**config.mk**
```make
export PLATFORM = ihp-sg13g2
export DESIGN_NAME = skid_buf
export DESIGN_NICKNAME = d
export VERILOG_FILES = /design/src/rtl/skid_buf.sv
export SDC_FILE = /design/constraint.sdc
export NUM_CORES = 1
export LEC_CHECK = 0
export ABC_AREA = 1
export BUFFER_PORTS_ARGS = -buffer_cell sg13g2_buf_2
export CORE_AREA = 25 25 88 91
export DETAILED_ROUTE_END_ITERATION = 16
export DIE_AREA = 0 0 113 116
export GPL_TIMING_DRIVEN = 1
export PLACE_DENSITY = 0.78
export SYNTH_ARGS = -nofsm -noshare
export SYNTH_HDL_FRONTEND = slang
export SYNTH_SLANG_ARGS = --single-unit
```
**constraint.sdc**
```tcl
create_clock -name clk -period 0.8 [get_ports clk]
set_input_delay 0.04 -clock clk [delete_from_list [all_inputs] [get_ports clk]]
set_output_delay 0.04 -clock clk [all_outputs]
set_load 0.01 [all_outputs]
```
**src/rtl/skid_buf.sv**
```systemverilog
// Two-entry valid/ready register slice; in_rdy comes from registered state only. Optional stall counter: SKID_BUF_STALL_CNT_EN.
// Latency 1 cycle in->out, 1 word/cycle; under backpressure the second word parks in the skid register and in_rdy drops.
module skid_buf #(
   parameter int DW = 8,
   parameter int CW = 16
) (
   input  logic          clk,
   input  logic          rst_n,
   input  logic          in_vld,
   output logic          in_rdy,
   input  logic [DW-1:0] in_data,
   output logic          out_vld,
   input  logic          out_rdy,
   output logic [DW-1:0] out_data,
   input  logic          stall_clr,
   output logic [CW-1:0] stall_cnt
);

   typedef enum logic [1:0] {
      EMPTY = 2'd0,
      BUSY  = 2'd1,
      FULL  = 2'd2
   } state_e;

   state_e        state_q, state_d;
   logic [DW-1:0] main_q, main_d;
   logic [DW-1:0] skid_q, skid_d;
   logic          in_fire;
   logic          out_fire;

   assign out_vld  = (state_q != EMPTY);
   assign in_rdy   = (state_q != FULL);
   assign out_data = main_q;
   assign in_fire  = in_vld & in_rdy;
   assign out_fire = out_vld & out_rdy;

   always_comb begin
      state_d = state_q;
      main_d  = main_q;
      skid_d  = skid_q;
      case (state_q)
         EMPTY: begin
            if (in_fire) begin
               main_d  = in_data;
               state_d = BUSY;
            end
         end
         BUSY: begin
            if (in_fire && out_fire) begin
               main_d = in_data;
            end else if (in_fire) begin
               skid_d  = in_data;
               state_d = FULL;
            end else if (out_fire) begin
               state_d = EMPTY;
            end
         end
         FULL: begin
            if (out_fire) begin
               main_d  = skid_q;
               state_d = BUSY;
            end
         end
         // encoding 3 is unreachable; fall back to EMPTY
         default: state_d = EMPTY;
      endcase
   end

   always_ff @(posedge clk or negedge rst_n) begin
      if (!rst_n) begin
         state_q <= EMPTY;
         main_q  <= '0;
         skid_q  <= '0;
      end else begin
         state_q <= state_d;
         main_q  <= main_d;
         skid_q  <= skid_d;
      end
   end

`ifdef SKID_BUF_STALL_CNT_EN
   logic [CW-1:0] stall_cnt_q, stall_cnt_d;

   always_comb begin
      stall_cnt_d = stall_cnt_q;
      if (stall_clr) begin
         stall_cnt_d = '0;
      end else if (out_vld && !out_rdy && (stall_cnt_q != {CW{1'b1}})) begin
         stall_cnt_d = stall_cnt_q + {{(CW-1){1'b0}}, 1'b1};
      end
   end

   always_ff @(posedge clk or negedge rst_n) begin
      if (!rst_n) begin
         stall_cnt_q <= '0;
      end else begin
         stall_cnt_q <= stall_cnt_d;
      end
   end

   assign stall_cnt = stall_cnt_q;
`else
   logic unused_stall_clr;
   assign unused_stall_clr = stall_clr;
   assign stall_cnt        = '0;
`endif

endmodule
```
; Yosys cells after proc, flatten, opt, wreduce, memory -nomap -nowiden
; Cells that the tools add are included.
[word_totals]
register_bits = 18
output_inout_bits = 26
wordCells = 31
[op_classes]
eq_ne = 8
mux = 10
n_bitwise = 3
reduce_logical = 7
[ops]
columns = operator, n
row1 = two-way mux 8 bit, 3
row2 = one-hot mux 8 bit (3 select lines), 1
row3 = two-way mux 2 bit, 5
row4 = "inequality test 2 bit, second input constant", 5
row5 = AND reduction 4 bit, 2
row6 = one-hot mux 2 bit (3 select lines), 1
row7 = "inequality test 3 bit, second input constant", 1
row8 = AND reduction 3 bit, 1
row9 = nonzero test 3 bit, 1
row10 = bitwise AND 1 bit, 2
row11 = "== test 2 x 1 -> 1 bit, second input constant", 1
row12 = "== test 2 bit, second input constant", 1
row13 = logical NOT 2 bit, 1
row14 = nonzero test 2 bit, 1
row15 = logical AND 1 bit, 1
row16 = inverter 1 bit, 1

; Longest topological paths before layout
[logic_depth]
word_depth = 6
ltp_mapped = 7

; Least setup slack after synthesis
; Ideal clock, no wire load.
[synth_timing]
kind = register to register
start = register state_q[1]
end = register main_q[0], in the netlist out_data[0]
setup_ns = 0.117
t_arrival_ns = 0.648
required_ns = 0.683
slack_ns = 0.035
path_stages_with_launch = 7
path_buffers = 0
period_less_slack_ns = 0.765
path_cell_list = dfrbpq_1 -> inv_4 -> nor2_2 -> nor2_2 -> nor2_2 -> nand2_1 -> nand2_1
[synth_via]
elab_chain_len = 5
word_cells_on_any_way = 14
classes_between = eq/ne: 6 / mux: 1 / bitwise: 2 / reduce/logical: 5
[synth_rtl]
columns = item, line
row1 = start: declaration, 25  ; state_e state_q, state_d;
row2 = start signal: assignment, 75  ; state_q <= state_d;
row3 = inequality test 2 bit / nonzero test 2 bit (equally long branches), "32, 31"
row4 = "bitwise AND 1 bit, on equally long branches", "34, 35"
row5 = logical AND 1 bit, 49  ; if (in_fire && out_fire) begin
row6 = inequality test 2 bit (no source line), --
row7 = AND reduction 4 bit (no source line), --
row8 = end signal: assignment, 76  ; main_q <= main_d;
row9 = end: declaration, 26  ; logic [DW-1:0] main_q, main_d;
; Several ways; a longest one is shown, not always the timed one.
; A chain may end at the register's enable or synchronous reset.

; Final worst setup path
[layout_timing]
start = register state_q[1]
end = register main_q[6], in the netlist out_data[6]
; Same word-level chain as after synthesis.

==> run metrics <==
status=complete, but fails checks; failing checks=setup timing; Primary FF master, synth=dfrbpq_1; share of the synthesized area in the top cell type=0.511; hold crit path type=primary input to flop; ranking of synthesized cells by area=dfrbpq_1 (51%), nand2_1 (26%), buf_1 (6.7%); gr ovfl total=0; Compound-Gate Fraction of Synth Area=0.0473; Critical Path Stages=8; Ys Warns=1; Seq cells post-synth=18; Avg Synthesized Cell Area=13.3 um2; CP Data Required Time=0.88 ns; Reg-to-Reg Start=state_q[1]$_DFFE_PN0P_; largest net degree at the start of global routing=9; Worst Setup End Kind=flop; core area=0.00401 mm2; RR Endpoint=out_data[6]$_DFFE_PN0P_; CTS tree=built; Tap Count=0; WL Metal3=1650 um; dpl cell area=0.00198 mm2; part of the cycle the worst path needs=1.08; Post-synth top cells=nand2_1 (61), dfrbpq_1 (18), buf_1 (16); # rows=17; multiplexer area fraction after synthesis=0; area leader, netlist=dfrbpq_1; setup slack, reg-to-reg=-0.06 ns; cts bufs inserted=5; final HPWL from detailed placement=2940 um; clk sink count=18; Pre-Repair DR Iteration Count=4; Initial Utilization=0.430; peak supply drop=8.81 mV; final worst slack=-0.0634 ns; die area=0.0131 mm2; worst path bufs/invs=3; xor/xnor share of the synthesized area=0; crit path cell chain=buf_1, nor2_2, buf_2, nor2_2, nor2_2, buf_8, nand2_1, nand2_1; hold_buf cts=0; Simple-Gate Fraction of Synth Area=0.312; chip width=113 um; vias in the first global route=898; CP max FO=8; Unique masters post-synth=13; Pwr Density=1230 mW/mm2; post-synthesis sequential area ratio=0.511; DRT iter0 DRCs=127; total track usage=0.0430; sum of negative setup slack=-0.471 ns; design area=0.00229 mm2; Total Power=2.81 mW; DRT Wirelength=4130 um; DR WL/cell=23.6 um; Switch Pwr=0.707 mW; post-route ant nets=0; H-tree depth=2; most common cell in the netlist=nand2_1; largest family of logic cells by synthesized area=simple AND/OR/NAND/NOR gates; crit path kind=flop to flop; max incr delay on CP=0.23 ns; RSZ-0062 raised after global routing=true; hold_ws=0.0236 ns; Place WS=-0.0419 ns; synth-to-layout area growth=32.5%; r2r worst-path depth=8; Peak Freq=1160 MHz; Final Wtd Congestion=0.504; Gate Count Post-Synth=130; nets=188; leakage=121 nW; Post-Syn Area=0.00173 mm2; arrival time at the worst endpoint=0.94 ns; Flop pwr share=0.621; first-pass GRT wire length=5900 um; Max Used Layer=Metal4; max-fanout violation count=0; worst setup path end=out_data[6]$_DFFE_PN0P_; P_int=2.10 mW; via count=904; Fin. Hold Viols=0; startpoint types=flop; Buffers on Ports=21; worst skew pair latency=0.20 ns; n_diodes=0; Die Height=116 um; Clock Power Share=0.121; Clock Skew=0.00451 ns; buffer depth of the longest clock path=2; routed wl Metal4=128 um; cell class contributing the biggest share of worst-path delay=buffers and inverters; combinational cell fraction of total power=0.258; Rel. slew slack=0.911; most used cell, CP=nor2_2; Slowest cell on crit path=dfrbpq_2; max cap viols=0; DR vias/cell=5.17; clk root buf=buf_2; Setup Viol. Count Final=10; Worst Tran Pin Value=0.222 ns; I/O pins=39; Crit. Startpoint=state_q[1]$_DFFE_PN0P_; Slew Limit Fails=0; Clock transition at path regs=0.06 ns; initial antenna violation count=0; sw frac=0.252; Final min period=0.863 ns; DRC errors left=0; Metal2 Routed Length=2340 um; share of layout cells above drive strength 1=0.360
[routing by layer]
metal,up-vias,global-route usage
Metal1,463,-
Metal2,416,0.112
Metal3,25,0.0644
Metal4,0,0
Metal5,-,0
[tightest hold or removal path: cells and delay by family]
| family | cells | cell delay, ns |
|---|---|---|
| compound gates | 1 | 0.06 |
| buf+inv | 2 | 0.09 |
[metrics by stage]
step,util,instances
finish,0.570,175
detailed placement,0.493,158
global route,0.570,175
floorplan,-,145
CTS,0.512,165
global placement,0.493,158
[placed cells by master, fill, tap and decap left out, drive strengths merged]
cell type and n:
nor2 7, inv 15, o21ai 9, tielo 16, nand3 1, dfrbpq 18
nand2 63, buf 46
[power by group through the flow]
| stage | registers, mW | clock network (mW) | logic (mW) |
|---|---|---|---|
| floorplan | 1.76 | 0 | 0.287 |
| global placement | 1.74 | 0 | 0.529 |
| detailed placement | 1.76 | 0 | 0.551 |
| CTS | 1.74 | 0.348 | 0.566 |
| global route | 1.77 | 0.395 | 0.807 |
| finish | 1.75 | 0.339 | 0.726 |
[registers in the layout (all words and copies together), names as in the netlist]
signal,count
skid_q,8
out_data,8
state_q,2
[area by class of cell]
class,instances,area (um2)
flip-flops and latches,18,885
inverters,13,79.8
tie cells,16,116
clock buffers,5,45.4
multi-input cells,80,679
clock inverters,2,10.9
repair buffers,41,470
fillers,231,1720
[worst min path at each step]
stage                                        end       start  depth (start not counted)
after floorplan           state_q[1]$_DFFE_PN0P_     out_rdy                          1
after global placement    state_q[1]$_DFFE_PN0P_     out_rdy                          2
after detailed placement  state_q[1]$_DFFE_PN0P_     out_rdy                          2
after CTS                 state_q[1]$_DFFE_PN0P_     out_rdy                          2
after global routing       skid_q[2]$_DFFE_PN0P_  in_data[2]                          3
final                      skid_q[5]$_DFFE_PN0P_  in_data[5]                          3
[cell families after synthesis]
kind of cell | after synthesis
other cells | 1
simple gates | 71
compound gates | 9
buf+inv | 31
flops | 18
[repair_timing]
action / 4_1_cts / 5_1_grt
resized for setup: 4 / 28
setup buffers: 0 / 10
endpoints found under the hold margin: 0 / 0
endpoints found under the setup margin: 17 / 18
pin swaps: 1 / 5
No activity file was read; power rests on OpenSTA's default activity.
